File: config.mk
export PLATFORM = asap7
export DESIGN_NAME = pipe_ctrl
export DESIGN_NICKNAME = d
export VERILOG_FILES = /design/src/rtl/pipe_ctrl_pkg.sv /design/src/rtl/pipe_ctrl_hazard_detect.sv /design/src/rtl/pipe_ctrl.sv
export SDC_FILE = /design/constraint.sdc
export NUM_CORES = 1
export LEC_CHECK = 0
export BUFFER_PORTS_ARGS = -buffer_cell BUFx2_ASAP7_75t_R
export CAP_MARGIN = 20
export CORE_MARGIN = 1.5
export CORE_UTILIZATION = 25
export CORNER = BC
export CTS_CLUSTER_DIAMETER = 10
export DETAILED_ROUTE_END_ITERATION = 10
export PLACE_DENSITY_LB_ADDON = 0.12
export SYNTH_ARGS = -nofsm -noshare
export SYNTH_HDL_FRONTEND = slang
export SYNTH_SLANG_ARGS = --single-unit
File: constraint.sdc
# times in ps, capacitances in fF
create_clock -name clk -period 190 [get_ports clk]
set_input_delay 9.5 -clock clk [delete_from_list [all_inputs] [get_ports clk]]
set_output_delay 9.5 -clock clk [all_outputs]
set_load 2 [all_outputs]
File: src/rtl/pipe_ctrl_pkg.sv
// Shared types and constants for the pipeline hazard controller.
package pipe_ctrl_pkg;

  localparam int REG_W = 5;
  localparam logic [REG_W-1:0] ZERO_REG = '0;

  typedef enum logic [1:0] {
    INIT    = 2'd0,
    RUN     = 2'd1,
    MEMWAIT = 2'd2,
    ERR     = 2'd3
  } state_e;

endpackage

File: src/rtl/pipe_ctrl_hazard_detect.sv
// Load-use comparator: a load in ID/EX feeds a source
// register read by the instruction in IF/ID.
module hazard_detect
  import pipe_ctrl_pkg::*;
(
  input  logic             memR_i,
  input  logic [REG_W-1:0] gprDes_i,
  input  logic [REG_W-1:0] rs_i,
  input  logic [REG_W-1:0] rt_i,
  input  logic             useRt_i,
  output logic             luse_o
);

  logic hit_rs, hit_rt;

  assign hit_rs = (gprDes_i == rs_i);
  assign hit_rt = useRt_i & (gprDes_i == rt_i);
  assign luse_o = memR_i & (gprDes_i != ZERO_REG)
                & (hit_rs | hit_rt);

endmodule

File: src/rtl/pipe_ctrl.sv
// Hazard/sequencing controller for the 5-stage pipeline.
// Optional perf counters: define PIPE_CTRL_PERF_EN.
module pipe_ctrl
  import pipe_ctrl_pkg::*;
#(
  parameter int MEM_TIMEOUT = 16,
  parameter int TO_W        = 5
) (
  input  logic             clk,
  input  logic             rst,
  input  logic             idex_memR,
  input  logic [REG_W-1:0] idex_gprDes,
  input  logic [REG_W-1:0] ifid_rs,
  input  logic [REG_W-1:0] ifid_rt,
  input  logic             ifid_useRt,
  input  logic             exmem_pcSel,
  input  logic             exmem_memAcc,
  input  logic             dmem_ready,
  output logic             pc_write,
  output logic             ifid_write,
  output logic             idex_write,
  output logic             exmem_write,
  output logic             memwb_write,
  output logic             ifid_flush,
  output logic             idex_flush,
  output logic             exmem_flush,
  output logic             memwb_flush,
  output logic             mem_err,
  output logic [31:0]      stall_cnt,
  output logic [31:0]      flush_cnt
);

  state_e state_q, state_d;
  logic [TO_W-1:0] cnt_q, cnt_d;
  logic mem_err_q;
  logic luse, mwait, last_wait;

  hazard_detect u_hd (
    .memR_i   (idex_memR),
    .gprDes_i (idex_gprDes),
    .rs_i     (ifid_rs),
    .rt_i     (ifid_rt),
    .useRt_i  (ifid_useRt),
    .luse_o   (luse)
  );

  assign mwait     = exmem_memAcc & ~dmem_ready;
  assign last_wait = (cnt_q == TO_W'(MEM_TIMEOUT - 1));
  assign mem_err   = mem_err_q;

  always_ff @(posedge clk or negedge rst) begin
    if (!rst) begin
      state_q   <= INIT;
      cnt_q     <= '0;
      mem_err_q <= 1'b0;
    end else begin
      state_q   <= state_d;
      cnt_q     <= cnt_d;
      mem_err_q <= (state_d == ERR);
    end
  end

  always_comb begin
    state_d     = state_q;
    cnt_d       = cnt_q;
    pc_write    = 1'b1;
    ifid_write  = 1'b1;
    idex_write  = 1'b1;
    exmem_write = 1'b1;
    memwb_write = 1'b1;
    ifid_flush  = 1'b0;
    idex_flush  = 1'b0;
    exmem_flush = 1'b0;
    memwb_flush = 1'b0;
    unique case (state_q)
      INIT: begin
        {pc_write, ifid_write, idex_write} = 3'b000;
        {exmem_write, memwb_write} = 2'b00;
        {ifid_flush, idex_flush} = 2'b11;
        {exmem_flush, memwb_flush} = 2'b11;
        state_d = RUN;
      end
      RUN: begin
        if (mwait) begin
          {pc_write, ifid_write} = 2'b00;
          {idex_write, exmem_write} = 2'b00;
          memwb_flush = 1'b1;
          cnt_d       = TO_W'(1);
          state_d     = MEMWAIT;
        end else if (exmem_pcSel) begin
          ifid_flush  = 1'b1;
          idex_flush  = 1'b1;
          exmem_flush = 1'b1;
        end else if (luse) begin
          pc_write   = 1'b0;
          ifid_write = 1'b0;
          idex_flush = 1'b1;
        end
      end
      MEMWAIT: begin
        if (dmem_ready) begin
          state_d = RUN;
          if (exmem_pcSel) begin
            ifid_flush  = 1'b1;
            idex_flush  = 1'b1;
            exmem_flush = 1'b1;
          end
        end else begin
          {pc_write, ifid_write} = 2'b00;
          {idex_write, exmem_write} = 2'b00;
          memwb_flush = 1'b1;
          cnt_d       = cnt_q + 1'b1;
          if (last_wait) state_d = ERR;
        end
      end
      ERR: begin
        {pc_write, ifid_write, idex_write} = 3'b000;
        {exmem_write, memwb_write} = 2'b00;
        memwb_flush = 1'b1;
      end
      default: state_d = INIT;
    endcase
  end

`ifdef PIPE_CTRL_PERF_EN
  logic [31:0] stall_q, flush_q;
  logic        active;

  // INIT and ERR cycles are not pipeline activity.
  assign active = (state_q == RUN) | (state_q == MEMWAIT);

  always_ff @(posedge clk or negedge rst) begin
    if (!rst) begin
      stall_q <= '0;
      flush_q <= '0;
    end else begin
      stall_q <= stall_q + 32'(active & ~pc_write);
      flush_q <= flush_q + 32'(active & ifid_flush);
    end
  end

  assign stall_cnt = stall_q;
  assign flush_cnt = flush_q;
`else
  assign stall_cnt = '0;
  assign flush_cnt = '0;
`endif

endmodule
== Word level (Yosys, flattened, before mapping) ==
Index checks and enable logic that the tools add are counted.
W data, S select, Z words.

* $add $sub $neg: 1
* Equality and inequality tests: 9
* Muxes and demuxes: 26
* Bitwise logic cells: 6
* Reduce and logical (&&, ||, !) cells: 5

{| class="wikitable"
|+ Operator list
! kind !! number
|-
| $pmux W1 S3 || 5
|-
| $mux W1 || 14
|-
| $eq A5 B5 Y1 || 2
|-
| $mux W5 || 2
|-
| $pmux W5 S2 || 1
|-
| $eq A2 B2 Y1 const B || 3
|-
| $mux W2 || 3
|-
| $pmux W2 S3 || 1
|-
| $add A5 B1 Y5 const B || 1
|-
| $eq A5 B4 Y1 const B || 1
|-
| $reduce_bool A5 Y1 || 1
|-
| $and A1 B1 Y1 || 4
|-
| $ne A2 B2 Y1 const B || 2
|-
| $reduce_and A3 Y1 || 1
|-
| $eq A2 B1 Y1 const B || 1
|-
| $logic_not A2 Y1 || 1
|-
| $reduce_bool A2 Y1 || 1
|-
| $reduce_or A2 Y1 || 1
|-
| $not A1 Y1 || 1
|-
| $or A1 B1 Y1 || 1
|}

* Register bits after elaboration: 8
* Bits of input ports: 22
* Output and inout port bits: 74
* Word-level logic and storage cells: 50

== Depth between registers and ports, before layout ==
Gate-level depths: netlist (run 1).

* Depth after elaboration: 8
* Depth in mapped cells: 6
* Depth with buffers taken out: 4

== By module ==
A second synthesis (run 1) with hierarchy kept.

* Cell total of the unflattened synthesis: 141
* Area total of the unflattened synthesis: 14.872 um^2

{| class="wikitable"
|+ By module, submodules not included
! module !! instances !! cells each !! area an instance (um^2) !! seq. area each (um^2)
|-
| pipe_ctrl || 1 || 126 || 12.670 || 3.033
|-
| hazard_detect || 1 || 15 || 2.202 || 0.000
|}

== Worst setup path after synthesis (run 1) ==
OpenSTA, ideal clock, no wires.

* Path type: register to output
* From: register state_q[0]
* To: output port pc_write
* Arrival: 150.1 ps
* Data required time: 180.5 ps
* Path slack: 30.4 ps
* Cell stages (with the launch flop): 7
* Buffers on the path: 2
* Cells stage by stage: DFFASRHQNx1 > BUFx3 > INVx1 > OR3x2 > AND4x1 > AOI22x1 > BUFx2

* Word-level cells in the longest chain between the ends: 3
* Elaborated cells on any way between the ends: 6
* Those cells by class: eq/ne (3); mux (1); reduce/logical (2)

{| class="wikitable"
|+ Ends and longest elaborated chain
! what !! line !! RTL
|-
| start: declaration || pipe_ctrl.sv:33 || <nowiki>state_e state_q, state_d;</nowiki>
|-
| start signal: assignment || pipe_ctrl.sv:57 || <nowiki>state_q <= state_d;</nowiki>
|-
| $eq A2 B2 Y1 or $logic_not A2 Y1 (tied branches) || n/a ||
|-
| $reduce_or A2 Y1 (no line) || n/a ||
|-
| $pmux W1 S3 (*) || n/a ||
|-
| end: declaration || pipe_ctrl.sv:19 || <nowiki>output logic pc_write,</nowiki>
|}

Mark *: on every way between the ends. The rest lies on a longest branch, timed or not.

== Final worst setup path (run 1) ==
* From: register state_q[0]
* To: output port ifid_write

* Word-level cells in the longest chain between the ends: 3
* Elaborated cells on any way between the ends: 6
* Those cells by class: eq/ne (3); mux (1); reduce/logical (2)

{| class="wikitable"
|+ Ends and longest elaborated chain
! what !! line !! RTL
|-
| $eq A2 B2 Y1 or $logic_not A2 Y1 (tied branches) || pipe_ctrl.sv:75 || <nowiki>unique case (state_q)</nowiki>
|-
| $reduce_or A2 Y1 (no line) || n/a ||
|-
| $pmux W1 S3 (*) || pipe_ctrl.sv:75 ||
|-
| end: declaration || pipe_ctrl.sv:20 || <nowiki>output logic ifid_write,</nowiki>
|}

Marks and branches as above.

==> impl_results.md, run 1 <==
- Max stage delay cell, worst path: DFFASRHQNx1
- Global-route wire length before repair: 578 um
- Row cnt: 28
- Share of post-route cells with drive strength above 1: 0.335
- CTS HTree Levels: 1
- Setup violators final: 0
- Post-DRT Antenna Nets: 0
- Detailed Place HPWL: 343 um
- Final Cycle Share: 0.926
- # IOs: 96
- Post_cts resized: 0
- R2r startpoint: cnt_q[1]$_DFFE_PN0P_
- Largest cells by area after synthesis: BUFx2 31%, DFFASRHQNx1 19%, XNOR2x1 5.6%
- Post-DR wirelength/cell: 1.55 um
- Post-route DRC: 0
- Clk sink count: 8
- Ys flop type: DFFASRHQNx1
- Sequential fraction of the synthesis area: 0.193
- Highest-count cells in the layout ignoring fill and taps: 64 x TIELOx1, 36 x BUFx2, 11 x INVx1, 8 x DFFASRHQNx1, 8 x TIEHIx1
- DRT Pass-1 Iters: 2
- Via count: 1084
- Max incr delay on CP: 43 ps
- Critical path class: register to primary output
- Post-synthesis register bit count: 8
- Nets: 209
- Cell Area, Synth: 15.7 um^2
- WL final: 373 um
- Finished Layout Cells: 241
- Multi-input logic area: 6.93 um^2
- CTS buffer count: 3
- Status: completed
- IO buf count: 31
- Commonest non-fill, non-tap cell in the layout: TIELOx1
- Worst slew pin tran: 41.2 ps
- CP required: 181 ps
- Area delta synth->final: 16.5%
- Max-cap violations: 0
- CP cell instances: INVx1 > OR3x2 > AND4x1 > AOI22x1 > BUFx2
- Critical path arrival: 167 ps
- Worst-skew pair later-pin latency: 28 ps
- Fin Hold WS: 1.84 ps
- Peak VDD IR: 2.46 mV
- CTS Root Cell: BUFx2
- CTS Buffer Depth: 2
- Seq. cell area: 3.03 um^2
- Minimum clock period: 176 ps
- RSZ-0062 raised after global routing: false
- Die ar.: 119 um^2
- Lkg Pwr: 7.78 nW
- Syn_area_per_cell: 0.109 um^2
- Clk pin slew, worst setup/hold paths: 12 ps
- TNS Setup: 0 ps
- Final Core Density: 0.306
- Max FO, Critical Path: 4
- Worst clock skew: 1.36 ps
- Ys async rst share: 1.00
- GPL Wtd Cong: 0.518
- Share of the synthesized area in the top cell type: 0.312
- Power density over cell area: 24900 mW/mm^2
- Distinct cells, synth: 32
- DP Area: 17.7 um^2
- Initial DRC Count: 10
- TritonCTS clock tree: built
- Crit start category: register
- Family with the most delay on the worst path: simple AND/OR/NAND/NOR gates
- Initial Util: 0.263
- Total grt overflow: 0
- Gr usage total: 0.0376
- Largest net degree at the start of global routing: 10
- Worst Hold Class: input pin to async pin
- Fillers: 349
- Max-slew violations: 0
- Critical Path Start: state_q[0]$_DFF_PN0_
- Final std cell area, no fill: 18.3 um^2
- Yosys synthesis warning count: 1
- DR vias/cell: 4.50
- Ant. Diodes: 0
- Hold Vio Cnt, Final: 0
- Cell Count Post-Placement: 234
- Max Clock Freq: 5680 MHz
- Buf+Inv Stages, Crit Path: 2
- Worst slew margin: 0.871
- Cells after Synth: 144
- Yosys top cell by area: BUFx2
- Die Y: 10.9 um
- Core area: 59.6 um^2
- Die Span X: 10.9 um
- Vias in the first global route: 1122
- Critical Path Sink Type: primary output
==> layout make-up <==
class | count | area share
inverter | 12 | 0.0296
clock buffer | 3 | 0.0120
tap | 56 | 0.0895
multi-input combinational | 53 | 0.379
sequential | 8 | 0.166
tie | 72 | 0.173
timing repair buffer | 37 | 0.151
==> registers in the layout (all words and copies together) (netlist names) <==
| register | count |
|---|---|
| state_q | 2 |
| cnt_q | 5 |
| mem_err | 1 |
==> kinds of logic after synthesis <==
kind of cell | Yosys count | share of synthesized area
xor gates and xnor gates | 11 | 0.117
and+or+nand+nor | 21 | 0.145
other | 2 | 0.00558
AOI/OAI and AO/OA | 21 | 0.180
buffers and inverters | 81 | 0.359
DFF | 8 | 0.193
==> cell usage after synthesis, drive strengths merged, types with 3 or more instances <==
cell type,n
OA21,3
AO21,3
OR4,3
AOI21,4
XNOR2,9
OR3,4
DFFASRHQN,8
AND3,3
BUF,69
INV,12
==> metal layers <==
| layer | up-vias | routed length, um | GRT usage | share of wire |
|---|---|---|---|---|
| M1 | 402 | - | - | - |
| M2 | 518 | 123 | 0.0642 | 0.33 |
| M3 | 113 | 160 | 0.0685 | 0.43 |
| M4 | 51 | 45 | 0.0273 | 0.12 |
| M5 | 0 | 42 | 0.0268 | 0.11 |
| M6 | 0 | 0 | 0 | 0 |
| M7 | - | 0 | 0 | 0 |
==> worst min-delay path, cell delays in order <==
cell and delay (ps):
BUFx2 10, BUFx2 12, BUFx2 21
==> final timing paths <==
| kind | depth (start not counted) | slack, ps | to |
|---|---|---|---|
| setup / recovery | 5 | 14 | ifid_write |
| hold / removal | 3 | 2 | mem_err$_DFF_PN0_ |
| setup reg to reg | 4 | 37 | cnt_q[4]$_DFFE_PN0P_ |
| hold reg to reg | 1 | 46 | cnt_q[2]$_DFFE_PN0P_ |
| max in group asynchronous | 3 | 177 | cnt_q[3]$_DFFE_PN0P_ |
| min in group clk | 2 | 4 | state_q[0]$_DFF_PN0_ |
==> where the power goes <==
group / total, W / internal (W) / switching (W)
registers: 0.000118 / 0.0000928 / 0.0000255
clock network: 0.0000435 / 0.0000212 / 0.0000223
logic: 0.000293 / 0.000137 / 0.000156
==> metrics by stage <==
stage / setup slack [ps] / power (W)
2_1_floorplan: 30.4 / 0.000362
3_3_place_gp: 34.2 / 0.000400
3_5_place_dp: 31.2 / 0.000401
4_1_cts: 4.67 / 0.000446
5_1_grt: 7.01 / 0.000477
6_report: 14.0 / 0.000455
==> timing repair <==
action                                  CTS  global route
endpoints found under the setup margin    0             2
setup buffers                             0             2
hold buffers                              2             0
endpoints found under the hold margin     8             0
Note: power is estimated with default switching activity, not from simulation.
==> run 2, diff against run 1 <==
--- a/config.mk
+++ b/config.mk
@@ -5,6 +5,7 @@
 export SDC_FILE = /design/constraint.sdc
 export NUM_CORES = 1
 export LEC_CHECK = 0
+export ABC_AREA = 1
 export BUFFER_PORTS_ARGS = -buffer_cell BUFx2_ASAP7_75t_R
 export CAP_MARGIN = 20
 export CORE_MARGIN = 1.5
==> run 2 against run 1 <==
  * Final area is 15% higher
  * Via count is 6.2% higher
  * Register-to-register slack worse by 33 ps
  * Final cell count is 13% higher
  * Fmax is 5.6% lower
  * Clock-buffer cell count stayed put
  * Setup slack worse by 10 ps
  * Routed wire length is 4.8% higher
  * Critical endpoint is now ifid_flush
  * Largest power group unchanged
  * Highest routed layer unchanged
==> impl_results.md, run 2 <==
- Status: completed
- Max Clock Freq: 5360 MHz (-5.6%)
- Critical Path Sink Type: primary output
- Peak VDD IR: 3.64 mV (+48%)
- Power density over cell area: 24400 mW/mm^2 (-2.0%)
- Yosys synthesis warning count: 1 (unchanged)
- RSZ-0062 raised after global routing: true
- Post-DR wirelength/cell: 1.43 um (-7.5%)
- Yosys top cell by area: BUFx2
- Final Core Density: 0.313 (+0.00681)
- IO buf count: 31 (unchanged)
- Initial Util: 0.259 (-0.00393)
- Row cnt: 30 (+7.1%)
- Most frequent cell after synthesis: BUFx2
- TritonCTS clock tree: built
- CTS buffer count: 3 (unchanged)
- WL final: 391 um (+4.8%)
- Largest cells by area after synthesis: BUFx2 29%, DFFASRHQNx1 17%, XOR2x2 9.3%
- Initial DRC Count: 7 (-3)
- FF-to-FF End: mem_err$_DFF_PN0_
- Final Cycle Share: 0.981 (+0.0550)
- Crit start category: register
- Most flops, register: cnt_q
- CTS Buffer Depth: 2 (unchanged)
- Commonest cells post-synth: 68 x BUFx2, 14 x INVx1, 11 x NOR2x1
- Share of post-route cells with drive strength above 1: 0.376 (+0.0405)
- Reg2Reg Setup Slack: 4 ps (-33 ps)
- Die Y: 11.3 um (+3.8%)
- Cells after Synth: 164 (+14%)
- Main combinational cell family by area after synthesis: buffers and inverters
- Max stage delay cell, worst path: DFFASRHQNx1
- Ys async rst share: 1.00 (unchanged)
- Minimum clock period: 186 ps (+10.4 ps)
- Gr usage total: 0.0360 (-0.00160)
- Highest-count cells in the layout ignoring fill and taps: 64 x TIELOx1, 33 x BUFx2, 14 x INVx1, 13 x BUFx3, 11 x NOR2x1
- Die Span X: 11.3 um (+3.8%)
- Area delta synth->final: 20.9%
- Fin Hold WS: 1.33 ps (-0.506 ps)
- Worst slew pin tran: 36.2 ps (-4.92 ps)
- Post-synthesis register bit count: 8 (unchanged)
- Post-synthesis xor/xnor area fraction: 0.167 (+0.0493)
- Max FO, Critical Path: 4 (unchanged)
- Post-synthesis compound-gate area fraction: 0.116 (-0.0635)
- Cell Count Post-Placement: 258 (+10%)
- Detailed Place HPWL: 361 um (+5.3%)
- Seq. cell area: 3.03 um^2 (unchanged)
- Crit path top cell by count: INVx1
- Ys flop type: DFFASRHQNx1
- Post-DRT Antenna Nets: 0 (unchanged)
- DR vias/cell: 4.22 (-6.3%)
- Buf+Inv Stages, Crit Path: 4 (+2)
- Share of the synthesized area in the top cell type: 0.286 (-0.0257)
- Worst slew margin: 0.887 (+0.0154)
- R2R cell count: 8 (+4)
- Finished Layout Cells: 273 (+13%)
- Sequential fraction of the synthesis area: 0.175 (-0.0186)
- Post-synthesis simple-gate area fraction: 0.199 (+0.0542)
- Global-route wire length before repair: 561 um (-2.9%)
- Vias in the first global route: 1191 (+6.1%)
- Adder-Cell Fraction of Synth Area: 0 (unchanged)
- Clk pin slew, worst setup/hold paths: 11 ps (about the same)
- CP required: 181 ps (about the same)
- Syn_area_per_cell: 0.106 um^2 (-2.9%)
- # IOs: 96 (unchanged)
- Hold Vio Cnt, Final: 0 (unchanged)
- Largest net degree at the start of global routing: 9 (-1)
- Worst clock skew: 1.25 ps (-0.109 ps)
- Worst-skew pair later-pin latency: 28 ps (about the same)
- Family with the most delay on the worst path: buffers and inverters
- Post-route DRC: 0 (unchanged)
- Critical path arrival: 177 ps (+10 ps)
- Max incr delay on CP: 51 ps (+8 ps)
- GPL Wtd Cong: 0.476 (-8.2%)
- Clk sink count: 8 (unchanged)
- Distinct cells, synth: 25 (-22%)
- Commonest non-fill, non-tap cell in the layout: TIELOx1
- Multi-input logic area: 8.43 um^2 (+22%)
- Nets: 237 (+13%)
- Setup violators final: 0 (unchanged)
- Max-cap violations: 0 (unchanged)
- CP cell instances: BUFx6f > NOR2x2 > INVx1 > OAI21x1 > AOI21x1 > INVx1 > BUFx3
- Die ar.: 128 um^2 (+7.7%)
- Critical path class: register to primary output
- CTS HTree Levels: 1 (unchanged)
- Fillers: 363 (+4.0%)
- Max FFs per register: 5 (unchanged)
- Total grt overflow: 0 (unchanged)
- DRT Pass-1 Iters: 3 (+1)
- Lkg Pwr: 10.6 nW (+37%)
- Max-slew violations: 0 (unchanged)
- Worst Hold Class: input pin to async pin
- Core area: 66.9 um^2 (+12%)
- CTS Root Cell: BUFx2
- Ant. Diodes: 0 (unchanged)
- R2r startpoint: state_q[1]$_DFF_PN0_
- Total power: 0.000512 W (+13%)
- Cell Area, Synth: 17.3 um^2 (+11%)
- Via count: 1151 (+6.2%)
==> run 2: cells by family (layout without fill, tap and decap cells) <==
group,Yosys count,in the layout
xor+xnor,18,18
buf+inv,86,65
compound gates,18,18
simple gates,32,32
other cells,2,72
flops,8,8
==> run 2: cell type report <==
| class | count | area share |
|---|---|---|
| clock buffer | 3 | 0.0104 |
| inverter | 18 | 0.0431 |
| multi-input combinational | 68 | 0.402 |
| sequential | 8 | 0.145 |
| tap | 60 | 0.0835 |
| tie | 72 | 0.150 |
| timing repair buffer | 44 | 0.166 |
==> run 2: how the worst max path moves through the flow <==
| stage | from | slack [ps] | to | cells past startpoint |
|---|---|---|---|---|
| detailed placement | state_q[1]$_DFF_PN0_ | 16 | idex_flush | 6 |
| global placement | state_q[1]$_DFF_PN0_ | 17 | idex_flush | 6 |
| global route | state_q[1]$_DFF_PN0_ | -6 | exmem_flush | 7 |
| CTS | state_q[0]$_DFF_PN0_ | 0.01 | ifid_flush | 7 |
| finish | state_q[1]$_DFF_PN0_ | 4 | ifid_flush | 7 |
| floorplan | state_q[1]$_DFF_PN0_ | 14 | ifid_flush | 6 |
==> run 2: stage by stage <==
stage	TNS, ps	area, um^2	setup WS (ps)
after floorplan	0	20.4	14.4
after global placement	0	19.5	16.7
after detailed placement	0	19.5	15.9
after CTS	0	20.4	0.00992
after global routing	-16.0	21.0	-5.69
final	0	21.0	3.54
==> run 2: worst min-delay path, cell delays in order <==
cell	delay, ps
BUFx2	10
BUFx2	11
BUFx2	21
==> run 2: power breakdown <==
part           internal, W  switching, W   total, W
Combinational     0.000168      0.000186   0.000354
Clock            0.0000211     0.0000218  0.0000430
Sequential       0.0000926     0.0000219   0.000115
Total             0.000282      0.000230   0.000512
==> run 2: routing by layer <==
metal | vias up | GRT usage | wire length, um
M3 | 108 | 0.0623 | 147
M5 | 0 | 0.0205 | 44
M6 | 0 | 0 | 0
M4 | 45 | 0.0252 | 51
M1 | 461 | - | -
M2 | 537 | 0.0706 | 147
M7 | - | 0 | 0
==> run 2: repair_timing <==
action,4_1_cts,5_1_grt
hold buffers,2,0
hold endpoints to repair,8,0
pin swaps,2,3
resized for setup,4,1
setup buffers,5,5
setup endpoints to repair,5,4
